==> config.mk <==
export PLATFORM = ihp-sg13g2
export DESIGN_NAME = mode_counter
export DESIGN_NICKNAME = d
export VERILOG_FILES = /design/src/rtl/mode_counter.sv
export SDC_FILE = /design/constraint.sdc
export NUM_CORES = 1
export LEC_CHECK = 0
export BUFFER_PORTS_ARGS = -buffer_cell sg13g2_buf_2
export CAP_MARGIN = 40
export CORE_ASPECT_RATIO = 0.75
export CORE_MARGIN = 22
export CORE_UTILIZATION = 40
export CTS_CLUSTER_DIAMETER = 80
export DETAILED_ROUTE_END_ITERATION = 10
export GPL_TIMING_DRIVEN = 0
export PLACE_DENSITY_LB_ADDON = 0.08
export SETUP_SLACK_MARGIN = 0.2
export SYNTH_ARGS = -nofsm -noshare
export SYNTH_HDL_FRONTEND = slang
export SYNTH_SLANG_ARGS = --single-unit
==> constraint.sdc <==
create_clock -name clk -period 2.2 [get_ports clk]
set_clock_uncertainty 0.05 [all_clocks]
set_input_delay 0 -clock clk [delete_from_list [all_inputs] [get_ports clk]]
set_output_delay 0 -clock clk [all_outputs]
set_load 0.02 [all_outputs]
==> src/rtl/mode_counter.sv <==
// mode_counter: mode-controlled up/down counter with programmable inclusive
// limit, synchronous load, and wrap/saturation/mode-change status outputs.
module mode_counter #(
  parameter int                WIDTH   = 8,
  parameter logic [WIDTH-1:0]  RST_VAL = '0
) (
  input  logic             clk,
  input  logic             rst,
  input  logic             en,
  input  logic [1:0]       mode,
  input  logic [WIDTH-1:0] limit,
  input  logic             load,
  input  logic [WIDTH-1:0] load_val,
  output logic [WIDTH-1:0] count,
  output logic             tc,
  output logic             sat,
  output logic             mode_chg
);

  localparam logic [WIDTH-1:0] ONE = {{(WIDTH-1){1'b0}}, 1'b1};

  logic [1:0]       mode_q;
  logic [WIDTH-1:0] count_nxt;
  logic             tc_nxt;
  logic             sat_nxt;

  // Next count and status: load beats enable; disabled cycles hold and clear flags.
  always_comb begin
    count_nxt = count;
    tc_nxt    = 1'b0;
    sat_nxt   = 1'b0;
    if (load) begin
      count_nxt = (load_val > limit) ? limit : load_val;
    end else if (en) begin
      case (mode)
        2'b00: begin
          // count above a freshly lowered limit wraps just like count == limit
          if (count < limit) begin
            count_nxt = count + ONE;
          end else begin
            count_nxt = '0;
            tc_nxt    = 1'b1;
          end
        end
        2'b01: begin
          if (count == '0 || count > limit) begin
            count_nxt = limit;
            tc_nxt    = 1'b1;
          end else begin
            count_nxt = count - ONE;
          end
        end
        2'b10: begin
          count_nxt = (count < limit) ? count + ONE : limit;
          sat_nxt   = (count_nxt == limit);
        end
        default: begin
          if (count > limit) begin
            count_nxt = limit;
          end else if (count != '0) begin
            count_nxt = count - ONE;
          end else begin
            count_nxt = '0;
          end
          sat_nxt = (count_nxt == '0);
        end
      endcase
    end
  end

  // Registered state: reset overrides everything; mode history tracked every edge.
  always_ff @(posedge clk) begin
    if (rst) begin
      count    <= RST_VAL;
      tc       <= 1'b0;
      sat      <= 1'b0;
      mode_chg <= 1'b0;
      mode_q   <= mode;
    end else begin
      count    <= count_nxt;
      tc       <= tc_nxt;
      sat      <= sat_nxt;
      mode_chg <= (mode != mode_q);
      mode_q   <= mode;
    end
  end

endmodule

## Word level (Yosys, flattened, before mapping)

Cells that the tools add are included.

| operators by class | value |
|---|---|
| add/subtract/negate cells | 2 |
| equality and inequality tests | 4 |
| reductions and logical operators | 9 |
| bitwise operators | 1 |
| magnitude comparators | 3 |
| mux-type cells | 16 |

Operators by type and width:

| kind | count |
|---|---|
| 8-bit 2-to-1 mux | 11 |
| 8-bit case mux with 3 select lines | 1 |
| 8-bit > comparator | 2 |
| 8-bit logical NOT | 2 |
| 8-bit by 1-bit adder with 8-bit output, second input constant | 1 |
| 8-bit == test | 1 |
| 8-bit less-than comparator | 1 |
| 8-bit nonzero test | 1 |
| 8-bit by 1-bit subtractor with 8-bit output, second input constant | 1 |
| 3-bit OR reduction | 2 |
| 1-bit case mux with 2 select lines | 2 |
| 2-bit by 1-bit == test with 1-bit output, second input constant | 1 |
| 2-bit == test, second input constant | 1 |
| 2-bit logical NOT | 1 |
| 1-bit 2-to-1 mux | 2 |
| 2-bit != test | 1 |
| 2-bit nonzero test | 1 |
| 2-bit OR reduction | 1 |
| 1-bit logical OR | 1 |
| 1-bit inverter | 1 |

| storage, ports and cells | value |
|---|---|
| input bits | 22 |
| bits in registers | 13 |
| output and inout bits | 11 |
| logic and storage cells | 40 |

## Logic depth before layout (Yosys ltp)

Gate-level depths: netlist of the first run.

| logic depth | value |
|---|---|
| word-level depth | 9 |
| gate-level depth with buffers | 10 |
| mapped depth without buffers | 7 |

## Worst setup path after synthesis of the first run

OpenSTA, ideal clock, no wires.

| timing path | value |
|---|---|
| path kind | register to register |
| from | register count[7] |
| to | register count[1] |
| required time | 2021 ps |
| data arrival time | 1296 ps |
| clock period less this slack | 1475 ps |
| setup slack | 725 ps |
| cell stages (with the launch flop) | 9 |
| path through | dfrbpq_1 xnor2_1 nand3_1 a21oi_1 a221oi_1 buf_4 o21ai_1 a221oi_1 nor3_1 |

| on the way | value |
|---|---|
| cells in the longest elaborated chain, start to end | 9 |

Ends and longest elaborated chain:

| what | line | source |
|---|---|---|
| start, declared | 14 | `output logic [WIDTH-1:0] count,` |
| start signal, assigned | 80 | `count <= count_nxt;` |
| branches (longest 6 deep; another with 8-bit > comparator) | -- |  |
| 8-bit case mux with 3 select lines * | 35 | `case (mode)` |
| 8-bit 2-to-1 mux * | 34 | `end else if (en) begin` |
| 8-bit 2-to-1 mux * | 32 | `if (load) begin` |

Every way passes the cells marked *. The select of a mux whose other input is x is not followed.
A chain may end at the register's enable or synchronous reset.

## Worst setup path in the final report of the first run

| timing path | value |
|---|---|
| from | register count[5] |
| to | register count[1] |

Same word-level chain as after synthesis.

==> results of run 1 <==
## metal layers
layer,global-route usage [%],vias up
Metal1,-,1129
Metal2,15.09,990
Metal5,0,-
Metal3,11.95,59
Metal4,0,0
## metrics by stage
stage          hold WS (ns)  cell area [µm²]  cells   power, W  setup WS [ns]
3_3_place_gp        0.04567             3754    320  0.0006921         0.3428
5_1_grt             0.02660             4050    351  0.0008807         0.1708
3_5_place_dp        0.04721             3899    340  0.0007058       -0.03358
2_1_floorplan      -0.01777             3509    293  0.0006023         0.7247
4_1_cts             0.01923             4042    351  0.0008356         0.2369
6_report            0.02221             4050    351  0.0008360         0.2568
## power by group through the flow
stage               clock network, W  registers [W]  logic, W
floorplan                          0       0.000365  0.000237
global placement                   0       0.000359  0.000333
detailed placement                 0       0.000357  0.000349
CTS                         0.000124       0.000352  0.000360
global route                0.000131       0.000353  0.000397
finish                      0.000119       0.000352  0.000365
## placed cells by master (no fill, tap or decap), types with 10 or more instances in the layout
master     n
nor2_1    21
dfrbpq_1  13
buf_1     28
a221oi_1  10
mux2_1    15
and2_1    11
xnor2_1   18
nand2b_1  15
nand3_1   12
buf_2     39
nand2_1   26
tiehi     13
inv_1     11
a21oi_1   19
o21ai_1   22
nor2b_1   11
## final cells by class
cell class | instances | area, µm²
Clock inverter | 1 | 5.443
Multi-Input combinational cell | 234 | 2469
Timing Repair Buffer | 54 | 486.3
Sequential cell | 13 | 636.9
Tie cell | 13 | 94.35
Clock buffer | 3 | 43.55
Inverter | 10 | 54.43
Buffer | 23 | 259.5
Fill cell | 559 | 4409
## final timing paths
kind,from,endpoint,slack [ns],cells after the start
setup / recovery,count[5],count[1],0.26,13
hold / removal,limit[5],count[5],0.02,3
setup reg to reg,count[5],count[1],0.26,13
hold reg to reg,mode_q[0],mode_chg,0.28,2
## repair_timing
action / CTS / global route
hold endpoints to repair: 4 / 0
resized for setup: 3 / 2
setup endpoints to repair: 8 / 4
hold buffers: 4 / 0
pin swaps: 1 / 0
setup buffers: 3 / 0
## registers in the layout, summed over array words and instances, names as in the netlist
name and cells:
count 8, mode_q 2, tc 1, sat 1
mode_chg 1
## cell families (layout without fill, tap and decap cells)
group | after synthesis | after routing | share of synthesized area, %
compound gates | 63 | 63 | 19.19
xor+xnor | 21 | 21 | 8.908
buf+inv | 33 | 91 | 9.174
flops | 13 | 13 | 18.61
mux | 15 | 15 | 7.954
other cells | 1 | 13 | 0.2121
simple gates | 135 | 135 | 35.95
## worst reg2reg max path, stage delays in order (launching register included)
cell and delay [ns]:
dfrbpq_1 0.23, buf_8 0.09, buf_2 0.13, nand2b_1 0.09, nand3_1 0.19, a21oi_1 0.15
a221oi_1 0.12, buf_4 0.11, buf_2 0.13, buf_2 0.11, buf_2 0.11, and3_1 0.10
nor4_1 0.14, nor3_1 0.08
==> run summary, run 1 <==
status: finished, final reports clean
largest net degree at the start of global routing: 9
WL Metal3: 4.559 mm
share of layout cells above drive strength 1: 14.53%
first-pass GRT wire length: 13.98 mm
core box area: 8459 µm²
clock slew at reported path FFs: 0.06 ns
Logic pwr share: 43.7%
WL Metal4: 297 µm
DPL Wire Length: 7.429 mm
Worst Path Buf+Inv: 6
post-synthesis register bit count: 13
Tot GR Track Use: 6.691%
Post-synth top flop: dfrbpq_1
Post-DRT Antenna Nets: 0
drt total wl: 9.214 mm
P_int: 0.0005556 W
Worst slew margin: 88.61%
Clock Latency Late Sink: 0.19 ns
wl on Metal2: 4.358 mm
slowest CP cell: dfrbpq_1
Die Y: 124.1 µm
CP Capture Type: flip-flop
via/cell ratio: 6.205
global route total overflow: 0
final hold violation count: 0
htree depth: 1
VDD IR max: 2.353 mV
switching power: 0.0002801 W
clk sinks: 13
drt first pass iters: 4
post-layout minimum cycle time: 1.943 ns
CTS tree: done
worst-path maximum fanout: 8
Clock Tree Root: buf_4
Tap Cells: 0
Final Wtd Congestion: 0.5043
highest routed layer: Metal4
CTS Buffer Depth: 2
I/O Buffers: 27
post-synth cell types: 32
vias in the first global route: 2175
ANT cells: 0
sequential element share of the synthesized area: 18.61%
most frequent cells after synthesis: nand2_1, o21ai_1, nor2_1
Setup violations, final: 0
Starting Density: 40.45%
Arr. time, crit path: 1.96 ns
setup_tns: 0 ns
Pwr Density: 206.4 nW/µm²
Sw Share: 33.51%
Crit path top cell by count: buf_2
boundary pin count: 33
most common cell in the netlist: nand2_1
period utilization: 88.33%
Pleak: 289.5 nW
Clock power frac: 14.2%
via count: 2178
drt drc: 0
Die ar.: 18710 µm²
gate count of the mapped netlist: 281
Mapped Area: 3422 µm²
YS warnings: 1
fmax: 514.6 MHz
max cap viols: 0
WS Path Type: reg2reg
die width: 150.8 µm
Mean Syn Cell Area: 12.18 µm²
Seq pwr share: 42.1%
Initial DRC Count: 109
crit path cell chain: buf_8 -> buf_2 -> nand2b_1 -> nand3_1 -> a21oi_1 -> a221oi_1 -> buf_4 -> buf_2 -> buf_2 -> buf_2 -> and3_1 -> nor4_1 -> nor3_1
post-layout util: 47.88%
unrepaired setup endpoints after global routing: true
worst slew pin tran: 0.2857 ns
CTS buffer count: 3
area share of the largest cell type after synthesis: 18.61%
CP Launch Type: flip-flop
max-fanout violation count: 0
worst hold path type: in2reg
Rows: 21
Nets: 374
DR WL/cell: 26.25 µm
delay-heaviest family, CP: buffers and inverters
Area Growth Syn to Fin: 18.35%
critical path's largest stage delay: 0.23 ns
initial antenna violation count: 0
Final Max Slew Viols: 0
largest cells by area after synthesis: dfrbpq_1, mux2_1, xnor2_1
cell taking the most area after synthesis: dfrbpq_1
Worst Path Required: 2.22 ns
Note: power is estimated with default switching activity, not from simulation.
==> run 2: changes to the inputs <==
--- a/config.mk
+++ b/config.mk
@@ -5,7 +5,7 @@
 export SDC_FILE = /design/constraint.sdc
 export NUM_CORES = 1
 export LEC_CHECK = 0
-export BUFFER_PORTS_ARGS = -buffer_cell sg13g2_buf_2
+export BUFFER_PORTS_ARGS = -buffer_cell sg13g2_buf_4
 export CAP_MARGIN = 40
 export CORE_ASPECT_RATIO = 0.75
 export CORE_MARGIN = 22
==> run 2 against run 1 <==
Total power grew 1.6%. Sequential share of layout area shrank 0.61 points. Clock-buffer cell count is the same. First-iteration DRC count shrank 45%. Cell area grew 4.0%. Worst hold slack gained 0.014 ns. Non-clock buffer count is the same. Die area is the same. Core utilization grew 1.9 points. Clock power is essentially flat. Sequential power is essentially flat. Via count is the same.
==> run summary, run 2 (synthesis results as in run 1) <==
FF-to-FF Start: count[1] (was count[5])
via/cell ratio: 6.205 (unchanged)
Arr. time, crit path: 1.90 ns (was 1.96 ns)
largest net degree at the start of global routing: 9 (unchanged)
Tot GR Track Use: 6.751% (was 6.691%)
CTS buffer count: 3 (unchanged)
crit path setup slack, layout: 0.3282 ns (was 0.2568 ns)
CTS tree: done (unchanged)
drt first pass iters: 4 (unchanged)
CP Launch Type: flip-flop (unchanged)
Final Max Slew Viols: 0 (unchanged)
post-layout minimum cycle time: 1.872 ns (was 1.943 ns)
Reg-to-Reg End: count[3] (was count[1])
Rows: 21 (unchanged)
status: finished, final reports clean (unchanged)
Setup violations, final: 0 (unchanged)
share of layout cells above drive strength 1: 14.53% (unchanged)
max cap viols: 0 (unchanged)
Area after DPL: 4046 µm² (was 3899 µm²)
Logic pwr share: 44.8% (was 43.7%)
Clock power frac: 13.7% (was 14.2%)
drt total wl: 9.170 mm (was 9.214 mm)
slowest CP cell: dfrbpq_1 (unchanged)
worst slack, placed: 0.008683 ns (was -0.03358 ns)
P_int: 0.0005719 W (was 0.0005556 W)
htree depth: 1 (unchanged)
Pleak: 277.3 nW (was 289.5 nW)
Die ar.: 18710 µm² (unchanged)
Clock Latency Late Sink: 0.19 ns (about the same)
switching power: 0.0002771 W (was 0.0002801 W)
Die Y: 124.1 µm (unchanged)
VDD IR max: 1.765 mV (was 2.353 mV)
drt drc: 0 (unchanged)
unrepaired setup endpoints after global routing: false (was true)
Worst slew margin: 87.55% (was 88.61%)
Sw Share: 32.63% (was 33.51%)
Min-Delay Endpoint: count[4] (was count[5])
Hold Startpoint: limit[4] (was limit[5])
worst slew pin tran: 0.3122 ns (was 0.2857 ns)
Starting Density: 40.45% (unchanged)
vias in the first global route: 2260 (was 2175)
crit path cell chain: buf_2 -> buf_1 -> xnor2_1 -> nand3_1 -> nor3_1 -> buf_2 -> buf_1 -> o21ai_1 -> buf_4 -> a221oi_1 -> o21ai_1 (was buf_8 -> buf_2 -> nand2b_1 -> nand3_1 -> a21oi_1 -> a221oi_1 -> buf_4 -> buf_2 -> buf_2 -> buf_2 -> and3_1 -> nor4_1 -> nor3_1)
Initial DRC Count: 60 (was 109)
most frequent cells in the layout: buf_4, buf_1, nand2_1 (was buf_2, buf_1, nand2_1)
Post-DRT Antenna Nets: 0 (unchanged)
final total power: 0.0008493 W (was 0.0008360 W)
Nets: 374 (unchanged)
DR WL/cell: 26.13 µm (was 26.25 µm)
Clock Tree Root: buf_4 (unchanged)
first-pass GRT wire length: 14.32 mm (was 13.98 mm)
final hold violation count: 0 (unchanged)
largest registers: count: 8 flops, mode_q: 2 flops (unchanged)
R2R Setup Slk: 0.33 ns (was 0.26 ns)
most flop-heavy register: count (unchanged)
period utilization: 85.08% (was 88.33%)
initial antenna violation count: 0 (unchanged)
I/O Buffers: 27 (unchanged)
Pwr Density: 201.6 nW/µm² (was 206.4 nW/µm²)
Area Growth Syn to Fin: 23.12% (was 18.35%)
worst-case reg-to-reg path depth: 11 (was 13)
commonest non-fill, non-tap cell in the layout: buf_4 (was buf_2)
max-fanout violation count: 0 (unchanged)
Worst Path Required: 2.22 ns (about the same)
Final Wtd Congestion: 0.5078 (was 0.5043)
boundary pin count: 33 (unchanged)
Largest register FFs: 8 (unchanged)
clock slew at reported path FFs: 0.06 ns (about the same)
CP Capture Type: flip-flop (unchanged)
CP startpoint: count[1] (was count[5])
worst hold path type: in2reg (unchanged)
DPL Wire Length: 7.516 mm (was 7.429 mm)
ANT cells: 0 (unchanged)
setup_tns: 0 ns (unchanged)
fmax: 534.2 MHz (was 514.6 MHz)
Tap Cells: 0 (unchanged)
core box area: 8459 µm² (unchanged)
global route total overflow: 0 (unchanged)
WS Path Type: reg2reg (unchanged)
via count: 2178 (unchanged)
die width: 150.8 µm (unchanged)
Finished Cell Area: 4213 µm² (was 4050 µm²)
CTS Buffer Depth: 2 (unchanged)
Seq pwr share: 41.5% (was 42.1%)
critical path's largest stage delay: 0.21 ns (was 0.23 ns)
clk sinks: 13 (unchanged)
worst-path maximum fanout: 8 (unchanged)
hold path cells: 3 (unchanged)
run 2: per-stage QoR:
stage	std cells	utilization [%]	hold WS (ns)
final	351	49.81	0.03628
after global routing	351	49.81	0.02857
after CTS	350	49.49	0.03578
after detailed placement	340	47.83	0.04489
after global placement	320	46.12	0.04450
after floorplan	293	-	-0.01777
run 2: cell type report:
type	count	area (µm²)
multi-input combinational	234	2469
clock buffer	3	43.55
inverter	10	54.43
clock inverter	1	5.443
timing repair buffer	54	649.6
buffer	23	259.5
tie	13	94.35
sequential	13	636.9
fill	572	4246
run 2: timing repair:
action / in CTS / in global routing
setup buffers: 2 / 1
resized for setup: 2 / 3
endpoints found under the setup margin: 8 / 10
gates cloned: 0 / 0
endpoints found under the hold margin: 4 / 0
hold buffers: 4 / 0
pin swaps: 1 / 0
run 2: worst max-delay path by stage:
stage	depth (start not counted)	to
2_1_floorplan	8	count[1]
4_1_cts	13	count[1]
5_1_grt	14	count[1]
3_3_place_gp	8	count[3]
3_5_place_dp	11	count[1]
6_report	11	count[3]
run 2: power groups by stage:
stage | registers, W | clock network [W] | logic [W]
final | 0.000352 | 0.000116 | 0.000381
after global routing | 0.000353 | 0.000135 | 0.000415
after CTS | 0.000352 | 0.000124 | 0.000374
after detailed placement | 0.000358 | 0 | 0.000363
after global placement | 0.000360 | 0 | 0.000346
after floorplan | 0.000365 | 0 | 0.000237
run 2: worst max-delay path, delay by kind of cell, from the launching register on:
family | cells | cell delay [ns]
compound gates | 3 | 0.39
flops | 1 | 0.21
simple gates | 2 | 0.25
xor+xnor | 1 | 0.17
buf+inv | 5 | 0.70
run 2: layer usage:
metal / GRT usage, % / up-vias / wire, µm
Metal5: 0 / - / 22
Metal4: 0 / 2 / 267
Metal3: 12.18 / 64 / 4569
Metal2: 15.07 / 985 / 4311
Metal1: - / 1127 / -
